`src/rtl/branch_off_enc.sv`:
```
// Branch offset encoder: turns a pc/target pair into the word-offset
// immediate that the branch sign-extend/shift-by-2 path will decode back
// into target - (pc + 4). Two-stage valid/ready pipeline with range and
// alignment flags plus a saturating count of flagged results.
module branch_off_enc #(
    parameter int DEPTH = 18
) (
    input  logic             clk,
    input  logic             rst,
    input  logic             in_valid,
    output logic             in_ready,
    input  logic [31:0]      pc,
    input  logic [31:0]      target,
    output logic             out_valid,
    input  logic             out_ready,
    output logic [DEPTH-3:0] imm,
    output logic             misalign,
    output logic             overflow,
    output logic [15:0]      err_cnt
);

    // Offset does not fit in signed DEPTH bits when the bits above the
    // sign position are not a pure sign extension.
    function automatic logic range_err_f(input logic [31:0] d);
        logic [31-DEPTH+1:0] hi_s;
        hi_s = d[31:DEPTH-1];
        range_err_f = !((&hi_s) || !(|hi_s));
    endfunction

    logic              s1_valid_r;
    logic [31:0]       diff_r;
    logic              s2_valid_r;
    logic [DEPTH-3:0]  imm_r;
    logic              misalign_r;
    logic              overflow_r;
    logic [15:0]       err_cnt_r;

    logic              s1_adv_s;
    logic              s2_adv_s;
    logic              out_xfer_s;
    logic              in_ready_s;

    // Pipeline advance decisions; in_ready follows out_ready combinationally
    // so a full pipeline keeps streaming without a bubble.
    always_comb begin
        s2_adv_s   = 1'b0;
        s1_adv_s   = 1'b0;
        out_xfer_s = 1'b0;
        in_ready_s = 1'b0;
        out_xfer_s = s2_valid_r && out_ready;
        s2_adv_s   = !s2_valid_r || out_ready;
        s1_adv_s   = !s1_valid_r || s2_adv_s;
        if (rst) begin
            in_ready_s = 1'b0;
        end else begin
            in_ready_s = s1_adv_s;
        end
    end

    // Stage 1: capture the 32-bit modulo byte offset relative to pc + 4.
    always_ff @(posedge clk) begin
        if (rst) begin
            s1_valid_r <= 1'b0;
            diff_r     <= 32'd0;
        end else if (s1_adv_s) begin
            s1_valid_r <= in_valid;
            if (in_valid) begin
                diff_r <= target - pc - 32'd4;
            end
        end
    end

    // Stage 2: encode the immediate and flags; held while the consumer stalls.
    always_ff @(posedge clk) begin
        if (rst) begin
            s2_valid_r <= 1'b0;
            imm_r      <= '0;
            misalign_r <= 1'b0;
            overflow_r <= 1'b0;
        end else if (s2_adv_s) begin
            s2_valid_r <= s1_valid_r;
            if (s1_valid_r) begin
                imm_r      <= diff_r[DEPTH-1:2];
                misalign_r <= (diff_r[1:0] != 2'b00);
                overflow_r <= range_err_f(diff_r);
            end
        end
    end

    // Count delivered results carrying any error flag, saturating at all-ones.
    always_ff @(posedge clk) begin
        if (rst) begin
            err_cnt_r <= 16'd0;
        end else if (out_xfer_s && (misalign_r || overflow_r) &&
                     (err_cnt_r != 16'hFFFF)) begin
            err_cnt_r <= err_cnt_r + 16'd1;
        end
    end

    assign in_ready  = in_ready_s;
    assign out_valid = s2_valid_r;
    assign imm       = imm_r;
    assign misalign  = misalign_r;
    assign overflow  = overflow_r;
    assign err_cnt   = err_cnt_r;

endmodule

```
`config.mk`:
```
export PLATFORM = ihp-sg13g2
export DESIGN_NAME = branch_off_enc
export DESIGN_NICKNAME = d
export VERILOG_FILES = /design/src/rtl/branch_off_enc.sv
export SDC_FILE = /design/constraint.sdc
export NUM_CORES = 1
export LEC_CHECK = 0
export ABC_CLOCK_PERIOD_IN_PS = 2650
export BUFFER_PORTS_ARGS = -buffer_cell sg13g2_buf_2
export CAP_MARGIN = 20
export CELL_PAD_IN_SITES_DETAIL_PLACEMENT = 0
export CELL_PAD_IN_SITES_GLOBAL_PLACEMENT = 1
export CORE_MARGIN = 22
export CORE_UTILIZATION = 45
export CTS_CLUSTER_DIAMETER = 120
export DETAILED_ROUTE_END_ITERATION = 7
export PLACE_DENSITY = 0.93
export SETUP_SLACK_MARGIN = 0.5
export SYNTH_ARGS = -nofsm -noshare
export SYNTH_HDL_FRONTEND = slang
export SYNTH_SLANG_ARGS = --single-unit
```
`constraint.sdc`:
```
create_clock -name clk -period 2.65 [get_ports clk]
set_input_delay 0.53 -clock clk [delete_from_list [all_inputs] [get_ports clk]]
set_output_delay 0.53 -clock clk [all_outputs]
set_load 0.03 [all_outputs]
```
**Yosys cells after proc, flatten, opt, wreduce, memory -nomap -nowiden**

Cells that the tools add are included.

- Register bits: 68
- Bits of input ports: 68
- Output and inout bits: 36
- Logic and storage cells: 28

- $add $sub $neg: 3
- Mux-type cells: 1
- Reduce and logical (&&, ||, !) cells: 16
- Eq/ne operators: 1

Operators with widths:

| operator | count |
|---|---|
| $sub A32 B3 Y32 const B | 1 |
| $sub A32 B32 Y32 | 1 |
| $add A16 B1 Y16 const B | 1 |
| $ne A16 B16 Y1 const B | 1 |
| $reduce_and A15 Y1 | 1 |
| $reduce_or A15 Y1 | 1 |
| $logic_not A1 Y1 | 4 |
| $logic_or A1 B1 Y1 | 4 |
| $reduce_and A2 Y1 | 2 |
| $logic_and A1 B1 Y1 | 3 |
| $reduce_bool A2 Y1 | 1 |
| $mux W1 | 1 |

**Depth between registers and ports, before layout**

Gate-level depths: netlist of the first run.

- Depth in word-level cells: 4
- Depth in mapped cells: 14
- Depth with buffers taken out: 10

**Worst setup path after synthesis of the first run**

OpenSTA, ideal clock, no wires.

- Path type: input-to-reg
- From: input pc[9]
- To: register diff_r[28]
- Data required time: 2512 ps
- Arrival: 2003 ps
- Setup time: 138 ps
- Cell stages on the path: 14
- Path buffers: 4
- Path slack: 509 ps
- Path through: buf_8 -> nor2b_1 -> buf_8 -> nor3_1 -> a221oi_1 -> buf_4 -> nor3_2 -> a221oi_1 -> buf_4 -> a221oi_1 -> a21oi_2 -> nand2b_1 -> mux2_1 -> a221oi_1

- Longest elaborated chain between the ends: 2

Ends and longest elaborated chain:

| item | line | source |
|---|---|---|
| from (decl) | 12 | `input logic [31:0] pc,` |
| $sub A32 B32 Y32 | 68 | `diff_r <= target - pc - 32'd4;` |
| $sub A32 B3 Y32 | 68 |  |
| to (signal assigned) | 68 |  |
| to (decl) | 31 | `logic [31:0] diff_r;` |

Every way passes these cells.
A chain may end at the register's enable or synchronous reset.

**Worst setup path in the final report of the first run**

- From: input pc[1]
- To: register diff_r[20]

The elaborated chain is that of the path after synthesis.

==> flow_summary.toml, run 1 <==
[cells_and_area]
fillCellCount = 1395
antennaDiodeCount = 0
stdcell_count = 1000
layout.cells.most_common = "buf_2"
postLayoutCoreUtil_pct = 54.7
final_net_count = 1058
layout-drive-gt1-share_pct = 14.6
layout.cells.most_common_list = "buf_2, nand2_1, a21oi_1"
areaGrowthSynthToFinish_pct = 19.3

[route]
detail_route.vias_per_cell = 5.60
drt_wl_total_um = 20800
num_vias = 5598
ant_nets = 0
detail_route.first_pass.iterations = 5
detail_route.drc_violations = 0
route.detailed.wl_per_inst_um = 20.8
drt-initial-drc-count = 213

[grt]
initial_antenna_violation_count = 0
groute.usage.overall_pct = 7.14
grt_overflow_total = 0
grt_pass1_vias = 5635
grt_max_degree = 17
grt_first_pass_wirelength_um = 33700

[critical_path]
cp-start-kind = "primary input"
reg2reg_setup_slack_ns = 0.98
worst_path_required_time_ns = 2.81
critPathArrivalTime_ns = 2.19
crit-reg2reg-launch = "err_cnt[5]$_SDFFE_PP0P_"
setup.worst_path.class = "primary input to flip-flop"
critical_path.slowest_cell = "a221oi_1"
critPathMaxFanout = 5
endpoint_kind = "flip-flop"
crit_path_cell_trace = "buf_2 > nand3b_1 > a221oi_1 > nand2_1 > and3_2 > a221oi_1 > a221oi_1 > buf_1 > and2_1 > nor3_1 > xnor2_1 > a21oi_1"
critical_path_s_largest_stage_delay_ns = 0.25
worst_r2r_dst = "err_cnt[13]$_SDFFE_PP0P_"
worst-r2r-cell-count = 10
cp_common_cell = "a221oi_1"

[hold_path]
holdPathStages = 2
worst_hold_path_type = "flip-flop to flip-flop"
worstHoldEndpoint = "imm[8]$_SDFFE_PP0P_"
holdCritStartpoint = "diff_r[10]$_SDFFE_PP0P_"

[timing]
layout_min_cycle_time_ns = 2.03
grt_setup_unrepaired = "yes"
finalSetupTns_ns = 0
number_of_max_fanout_violations_in_the_final_report = 1
clock-skew-final_ns = 0.00273
timing.hold.ws_ns = 0.291
min_period_over_period_pct = 76.6
slew_violations = 0
worst_margin_pin_slew_ns = 0.290
endpoints_failing_setup = 0
slew_headroom_pct = 88.5
achievable-frequency_mhz = 493
hold_viol = 0

[die]
floorplan.io_pins = 104
coreArea_sq_mm = 0.0232
die-area_sq_mm = 0.0390
num_tap_cells = 0
std_cell_rows = 40
chipHeight_um = 198
initial_utilization_pct = 45.8
die_w_um = 198

[cts]
cts_hold_buf = 0
cts_made_buffers = 17
clkSinkCount = 68
clkSlewWorstSetupHoldPaths_ns = 0.03
worstSkewPairLatency_ns = 0.29
clock_tree.buffer_depth = 2
clock_tree_from_tritoncts = "built"
htreeDepth = 4
clockRootBuffer = "buf_8"

[yosys]
post_syn_area_per_cell_sq_um = 13.2
netlist_instances = 803
yosysUniqueCellTypes = 38
ys_seq_area_share_pct = 31.4
mapped_area_sq_mm = 0.0106
synth_warnings = 1
postSynthRegisterBits = 68

[status]
outcome = "finished, violations left"
failed_checks = "max-fanout violations"

[pwr]
power.leakage_nw = 708
irDropWorstVdd_uv = 3440
power_per_cell_area_mw_per_mm2 = 268
post-layout-total-power_mw = 3.39

[placed_design]
dpl.cell_count = 956
port_buffers = 103
final_gp_congestion = 0.548
place_hpwl_um = 16800

[run]
drv_cap = 0
-- sequential cells by signal, indices dropped and copies added, names as in the netlist --
register and flops:
s1_valid_r 1, err_cnt 16, overflow 1, diff_r 32, misalign 1, imm 16, out_valid 1
-- routing by layer --
layer | track usage (%) | share of wire (%) | routed length (um)
Metal2 | 18.1 | 54 | 11300
Metal3 | 11.2 | 44 | 9150
Metal4 | 0 | 1.7 | 363
Metal5 | 0 | 0 | 0
-- metrics by stage --
stage | instance area [sq um] | setup slack, ns
2_1_floorplan | 11100 | 0.509
3_3_place_gp | 11700 | 0.179
3_5_place_dp | 11700 | 0.128
4_1_cts | 12500 | 0.516
5_1_grt | 12700 | 0.451
6_report | 12700 | 0.621
-- power by group --
group,switching [mW],internal [mW]
Clock,0.364,0.915
Sequential,0.0269,1.48
Combinational,0.348,0.260
-- final cells by class --
cell class | count | area [sq um] | area share [%]
tie | 68 | 494 | 3.90
sequential | 68 | 3330 | 26.3
multi-input combinational | 654 | 6560 | 51.8
timing repair buffer | 154 | 1320 | 10.4
inverter | 27 | 147 | 1.16
clock buffer | 17 | 749 | 5.92
clock inverter | 12 | 65.3 | 0.516
-- worst max-delay path: cells and delay by family --
kind	cells	cell delay, ns
AO/OA/AOI/OAI	4	0.74
XOR/XNOR	1	0.13
AND/OR/NAND/NOR	5	0.58
buffers and inverters	2	0.21
-- timing repair --
item | 4_1_cts | 5_1_grt
pin swaps | 1 | 15
resized for setup | 0 | 11
setup buffers | 1 | 14
setup endpoints to repair | 3 | 13
hold endpoints to repair | 0 | 0
-- worst max-delay path by stage --
stage | startpoint | to | slack (ns) | cells after the start
floorplan | pc[9] | diff_r[28]$_SDFFE_PP0P_ | 0.51 | 14
global placement | target[11] | diff_r[17]$_SDFFE_PP0P_ | 0.18 | 12
detailed placement | target[11] | diff_r[17]$_SDFFE_PP0P_ | 0.13 | 12
CTS | target[11] | diff_r[28]$_SDFFE_PP0P_ | 0.52 | 11
global route | pc[9] | diff_r[30]$_SDFFE_PP0P_ | 0.45 | 12
finish | pc[1] | diff_r[20]$_SDFFE_PP0P_ | 0.62 | 12
-- synthesized netlist by cell type --
cell      count  share of area (%)
mux2_2        2               0.38
nor2b_2       1               0.12
nor3_1       31                2.7
buf_2        10               0.85
or2_1        12                1.0
or4_1         2               0.27
a21oi_1      74                6.3
buf_1        29                2.0
nor2_2        1               0.10
nand4_1      13                1.3
xnor2_1      52                7.1
nand3b_1      7               0.84
and4_1        4               0.55
nand3_1      26                2.2
or3_1         3               0.36
tiehi         1              0.068
nand2b_1     39                3.3
a21oi_2       1               0.14
dfrbpq_1     68                 31
nor4_1        9               0.92
or2_2         1               0.10
a21o_1       13                1.6
mux2_1        7                1.2
a22oi_1       9               0.92
inv_1        27                1.4
nand2_1     106                7.2
nand2b_2      2               0.27
a221oi_1     18                2.5
nor2_1       63                4.3
nor4_2        1               0.21
nor2b_1      34                2.9
and3_1        3               0.36
buf_4         3               0.41
nor3_2        2               0.31
o21ai_1      64                5.5
xor2_1       36                4.9
and2_1       18                1.5
buf_8        11                2.4
-- logic make-up after synthesis --
family,Yosys count,synth area share (%)
buffers and inverters,80,7.08
muxes,9,1.57
AOI/OAI and AO/OA,179,16.9
other,1,0.0684
and+or+nand+nor,378,31.0
xor gates and xnor gates,88,12.0
DFF,68,31.4
Note: power is estimated with default switching activity, not from simulation.
==> run 2: changes to the inputs <==
--- a/config.mk
+++ b/config.mk
@@ -5,16 +5,16 @@
 export SDC_FILE = /design/constraint.sdc
 export NUM_CORES = 1
 export LEC_CHECK = 0
-export ABC_CLOCK_PERIOD_IN_PS = 2650
+export ABC_CLOCK_PERIOD_IN_PS = 1700
 export BUFFER_PORTS_ARGS = -buffer_cell sg13g2_buf_2
 export CAP_MARGIN = 20
 export CELL_PAD_IN_SITES_DETAIL_PLACEMENT = 0
 export CELL_PAD_IN_SITES_GLOBAL_PLACEMENT = 1
 export CORE_MARGIN = 22
-export CORE_UTILIZATION = 45
+export CORE_UTILIZATION = 41
 export CTS_CLUSTER_DIAMETER = 120
 export DETAILED_ROUTE_END_ITERATION = 7
-export PLACE_DENSITY = 0.93
+export PLACE_DENSITY = 0.89
 export SETUP_SLACK_MARGIN = 0.5
 export SYNTH_ARGS = -nofsm -noshare
 export SYNTH_HDL_FRONTEND = slang
==> constraint.sdc (replaced) <==
create_clock -name clk -period 1.7 [get_ports clk]
set_input_delay 0.34 -clock clk [delete_from_list [all_inputs] [get_ports clk]]
set_output_delay 0.34 -clock clk [all_outputs]
set_load 0.03 [all_outputs]
==> flow_summary.toml, run 2 (synthesized netlist as in run 1, its figures left out) <==
[status]
outcome = "finished, violations left"
failed_checks = "max-fanout violations, negative setup slack"

[pwr]
power.leakage_nw = 731
post-layout-total-power_mw = 5.67
power_per_cell_area_mw_per_mm2 = 365
irDropWorstVdd_uv = 18400

[placed_design]
port_buffers = 103
final_gp_congestion = 0.512
dpl-instance-area_sq_mm = 0.0131
place_hpwl_um = 18300
post_place_setup_slack_ns = -0.428

[cells_and_area]
postLayoutCoreUtil_pct = 60.8
antennaDiodeCount = 0
postLayoutCellArea_sq_mm = 0.0155
layout.cells.most_common_list = "buf_1, buf_2, nand2_1"
layout.cells.most_common = "buf_1"
largest_register_ffs = 32
final_net_count = 1344
layout-drive-gt1-share_pct = 19.7
largest_register = "diff_r"
areaGrowthSynthToFinish_pct = 46.2

[critical_path]
worst-r2r-cell-count = 12
critPathMaxFanout = 2
critPathArrivalTime_ns = 2.11
worst_path_required_time_ns = 1.86
cp-start-kind = "primary input"
endpoint_kind = "flip-flop"
setup.worst_path.class = "primary input to flip-flop"

[die]
coreArea_sq_mm = 0.0255
floorplan.io_pins = 104
num_tap_cells = 0
die-area_sq_mm = 0.0420
std_cell_rows = 42
initial_utilization_pct = 41.6
die_w_um = 205
chipHeight_um = 205

[timing]
slew_headroom_pct = 90.0
min_period_over_period_pct = 114
endpoints_failing_setup = 22
number_of_max_fanout_violations_in_the_final_report = 1
hold_viol = 0
slew_violations = 0
worst_setup_slack_after_layout_ns = -0.241
achievable-frequency_mhz = 515
layout_min_cycle_time_ns = 1.94
timing.hold.ws_ns = 0.222
worst_margin_pin_slew_ns = 0.251
grt_setup_unrepaired = "yes"
clock-skew-final_ns = 0.00429

[route]
detail_route.vias_per_cell = 5.19
detail_route.first_pass.iterations = 4
drt-initial-drc-count = 351
route.detailed.wl_per_inst_um = 19.1
detail_route.drc_violations = 0
drt_wl_total_um = 24600
ant_nets = 0
num_vias = 6689

[cts]
clkSinkCount = 68
clockRootBuffer = "buf_8"
cts_made_buffers = 17
clock_tree_from_tritoncts = "built"
worstSkewPairLatency_ns = 0.29
clock_tree.buffer_depth = 2
clkSlewWorstSetupHoldPaths_ns = 0.03
htreeDepth = 4

[hold_path]
worst_hold_path_type = "primary input to flip-flop"
holdPathStages = 2

[grt]
grt_overflow_total = 0
grt_max_degree = 17
grt_first_pass_wirelength_um = 38900
grt_pass1_vias = 6773
groute.usage.overall_pct = 7.62
initial_antenna_violation_count = 0

[run]
drv_cap = 0
## run 2: cell types whose count changed in the layout (fill, tap and decap cells not counted), moves of 14 or more
cell and change:
buf_2 +17, nand2_1 -19, dfrbpq_1 -14, buf_8 +17, nand2_2 +19, dfrbpq_2 +14, buf_1 +249
## run 2: worst max-delay path, stage by stage
cell,delay [ns]
buf_16,0.06
buf_8,0.07
xnor2_1,0.11
xor2_1,0.15
buf_1,0.09
buf_1,0.07
buf_1,0.06
buf_1,0.06
buf_1,0.07
buf_1,0.06
buf_1,0.06
buf_1,0.07
buf_1,0.07
buf_1,0.07
buf_1,0.07
buf_1,0.07
buf_1,0.07
buf_1,0.06
buf_1,0.07
buf_1,0.07
buf_2,0.07
xnor2_1,0.09
nand2_1,0.08
a21oi_1,0.07
## run 2: layout make-up
| class | count | area [sq um] |
|---|---|---|
| clock buffers | 20 | 771 |
| clock inverters | 12 | 65.3 |
| fillers | 1372 | 10000 |
| inverters | 27 | 147 |
| multi-input cells | 654 | 6810 |
| flip-flops and latches | 68 | 3360 |
| tie cells | 68 | 494 |
| repair buffers | 440 | 3870 |
## run 2: metrics by stage
step,TNS [ns],cells
global route,-6.12,1289
finish,-2.99,1289
CTS,-0.302,1267
detailed placement,-7.39,1135
global placement,-6.55,1135
floorplan,-1.53,870
## run 2: final timing paths
kind	from	end	slack [ns]
setup / recovery	pc[6]	diff_r[6]$_SDFFE_PP0P_	-0.24
hold / removal	rst	diff_r[21]$_SDFFE_PP0P_	0.22
setup reg to reg	err_cnt[0]$_SDFFE_PP0P_	err_cnt[14]$_SDFFE_PP0P_	0.39
hold reg to reg	diff_r[9]$_SDFFE_PP0P_	imm[7]$_SDFFE_PP0P_	0.29
## run 2: report_power, final
group / total [mW] / switching, mW / internal [mW]
logic: 1.28 / 0.649 / 0.634
clock network: 2.03 / 0.584 / 1.45
registers: 2.35 / 0.0448 / 2.31
## run 2: repair_timing
item                                    4_1_cts  5_1_grt
setup buffers                               100       22
endpoints found under the setup margin       39       67
endpoints found under the hold margin         0        0
gates resized for setup                      44       73
hold buffers                                  0        0
pin swaps                                    50       48
## run 2: metal layers
metal	up-vias	global-route usage [%]	routed length (um)	part of all wire [%]
Metal1	3674	-	-	-
Metal2	2889	19.5	13800	56
Metal3	122	11.6	10000	41
Metal4	4	0.359	763	3.1
Metal5	-	0	5	0.020
==> run 3: changes to the inputs <==
--- a/config.mk
+++ b/config.mk
@@ -10,6 +10,7 @@
 export CAP_MARGIN = 20
 export CELL_PAD_IN_SITES_DETAIL_PLACEMENT = 0
 export CELL_PAD_IN_SITES_GLOBAL_PLACEMENT = 1
+export CORE_ASPECT_RATIO = 1.25
 export CORE_MARGIN = 22
 export CORE_UTILIZATION = 41
 export CTS_CLUSTER_DIAMETER = 120
==> flow_summary.toml, run 3 (synthesized netlist as in run 1, its figures left out) <==
[critical_path]
crit_path_cell_trace = "buf_16 > buf_16 > xor2_1 > buf_2 > inv_1 > o21ai_1 > and3_2 > a221oi_1 > buf_2 > buf_1 > nor4_2 > nor4_2 > nor3_2 > mux2_1 > a21oi_1"
endpoint_kind = "flip-flop"
setup.worst_path.class = "primary input to flip-flop"
cp-start-kind = "primary input"
worst_path_required_time_ns = 1.87
critPathArrivalTime_ns = 1.97
critical_path.slowest_cell = "and3_2"
crit_path_start = "pc[5]"
critPathMaxFanout = 3
cpLargestDelayFamily = "simple AND/OR/NAND/NOR gates"
buffering_stage_count_on_the_worst_path_with_inverters_included = 6
critical_path_s_largest_stage_delay_ns = 0.19
crit-reg2reg-launch = "err_cnt[1]$_SDFFE_PP0P_"

[timing]
worst_setup_slack_after_layout_ns = -0.0981
layout_min_cycle_time_ns = 1.80
min_period_over_period_pct = 106
slew_headroom_pct = 90.1
endpoints_failing_setup = 15
clock-skew-final_ns = 0.0130
slew_violations = 0
worst_margin_pin_slew_ns = 0.248
grt_setup_unrepaired = "yes"
hold_viol = 0
number_of_max_fanout_violations_in_the_final_report = 1
achievable-frequency_mhz = 556

[die]
std_cell_rows = 47
initial_utilization_pct = 41.6
die_w_um = 188
num_tap_cells = 0
chipHeight_um = 224
coreArea_sq_mm = 0.0255
floorplan.io_pins = 104
die-area_sq_mm = 0.0421

[grt]
grt_pass1_vias = 6579
grt_max_degree = 17
initial_antenna_violation_count = 0
grt_first_pass_wirelength_um = 38500
grt_overflow_total = 0
groute.usage.overall_pct = 7.55

[cts]
worstSkewPairLatency_ns = 0.30
cts_made_buffers = 17
htreeDepth = 4
clock_tree_from_tritoncts = "built"
clock_tree.buffer_depth = 2
clkSinkCount = 68
clockRootBuffer = "buf_8"
clkSlewWorstSetupHoldPaths_ns = 0.03

[cells_and_area]
postLayoutCellArea_sq_mm = 0.0152
final_net_count = 1301
stdcell_count = 1246
areaGrowthSynthToFinish_pct = 43.3
antennaDiodeCount = 0
layout.cells.most_common_list = "buf_1, buf_2, nand2_1"
layout-drive-gt1-share_pct = 19.8
largest_register_ffs = 32
layout.cells.most_common = "buf_1"
largest_register = "diff_r"
postLayoutCoreUtil_pct = 59.6

[pwr]
power_per_cell_area_mw_per_mm2 = 369
pwr-share-seq_pct = 41.9
power.leakage_nw = 742
total_switching_power_mw = 1.26
irDropWorstVdd_uv = 5070
power_frac_clock_pct = 36.2
p_comb_share_pct = 21.9
sw_frac_of_total_pct = 22.5
power_report.internal_total_mw = 4.35

[placed_design]
place_hpwl_um = 18700
dpl-instance-area_sq_mm = 0.0131
final_gp_congestion = 0.526
dpl.cell_count = 1135
port_buffers = 103
post_place_setup_slack_ns = -0.435

[route]
num_vias = 6638
ant_nets = 0
detail_route.drc_violations = 0
route.detailed.wl_per_inst_um = 19.9
route.layer.metal2.wl_um = 14300
detail_route.first_pass.iterations = 4
dr_wl_metal4_um = 1020
metal3WireLength_um = 9540
drt_wl_total_um = 24800
detail_route.vias_per_cell = 5.33
drt-initial-drc-count = 419

[hold_path]
worst_hold_path_type = "primary input to flip-flop"
holdCritStartpoint = "in_valid"

[status]
outcome = "finished, violations left"
failed_checks = "max-fanout violations, negative setup slack"

[run]
drv_cap = 0
==> run 3: cell count changes in the layout (fill, tap and decap cells not counted), sizes merged <==
| cell | before | now |
|---|---|---|
| buf | 460 | 417 |
==> run 3: worst min-delay path: cells and delay by family <==
| kind | cells | cell delay (ns) |
|---|---|---|
| AO/OA/AOI/OAI | 1 | 0.05 |
| buffers and inverters | 2 | 0.10 |
==> run 3: worst paths after layout <==
kind | cells after the start | slack [ns] | to
worst max-delay path | 15 | -0.1 | diff_r[29]$_SDFFE_PP0P_
worst min-delay path | 3 | 0.23 | s1_valid_r$_SDFFE_PP0P_
worst max register to register | 10 | 0.34 | err_cnt[13]$_SDFFE_PP0P_
worst min register to register | 2 | 0.28 | imm[5]$_SDFFE_PP0P_
==> run 3: power by group through the flow <==
stage / logic, mW / clock network (mW) / registers [mW]
2_1_floorplan: 0.716 / 0 / 2.37
3_3_place_gp: 1.04 / 0 / 2.36
3_5_place_dp: 1.06 / 0 / 2.37
4_1_cts: 1.16 / 2.05 / 2.35
5_1_grt: 1.36 / 2.13 / 2.36
6_report: 1.23 / 2.03 / 2.35
==> run 3: final cells by class <==
type	instances	area [sq um]
clock buffers	20	771
tie cells	68	494
repair buffers	397	3550
multi-input cells	654	6830
fillers	1407	10300
flip-flops and latches	68	3350
inverters	27	147
clock inverters	12	65.3
==> run 3: stage by stage <==
step	hold WS (ns)	total power, mW	setup TNS (ns)
global placement	0.278	3.41	-6.24
detailed placement	0.281	3.43	-7.35
finish	0.231	5.61	-0.781
floorplan	0.266	3.09	-1.53
CTS	0.213	5.56	-0.0208
global route	0.226	5.85	-3.26
==> run 3: repair_timing <==
| item | CTS | global route |
|---|---|---|
| hold buffers | 0 | 0 |
| setup buffers | 61 | 18 |
| gates resized for setup | 49 | 50 |
| pin swaps | 53 | 38 |
| endpoints found under the setup margin | 44 | 60 |
==> run 3: layer usage <==
layer   share of wire (%)  track usage (%)  up-vias
Metal4                4.1           0.0527        2
Metal3                 38             10.7      179
Metal5              0.020                0        -
Metal2                 57             20.6     2864
Metal1                  -                -     3593
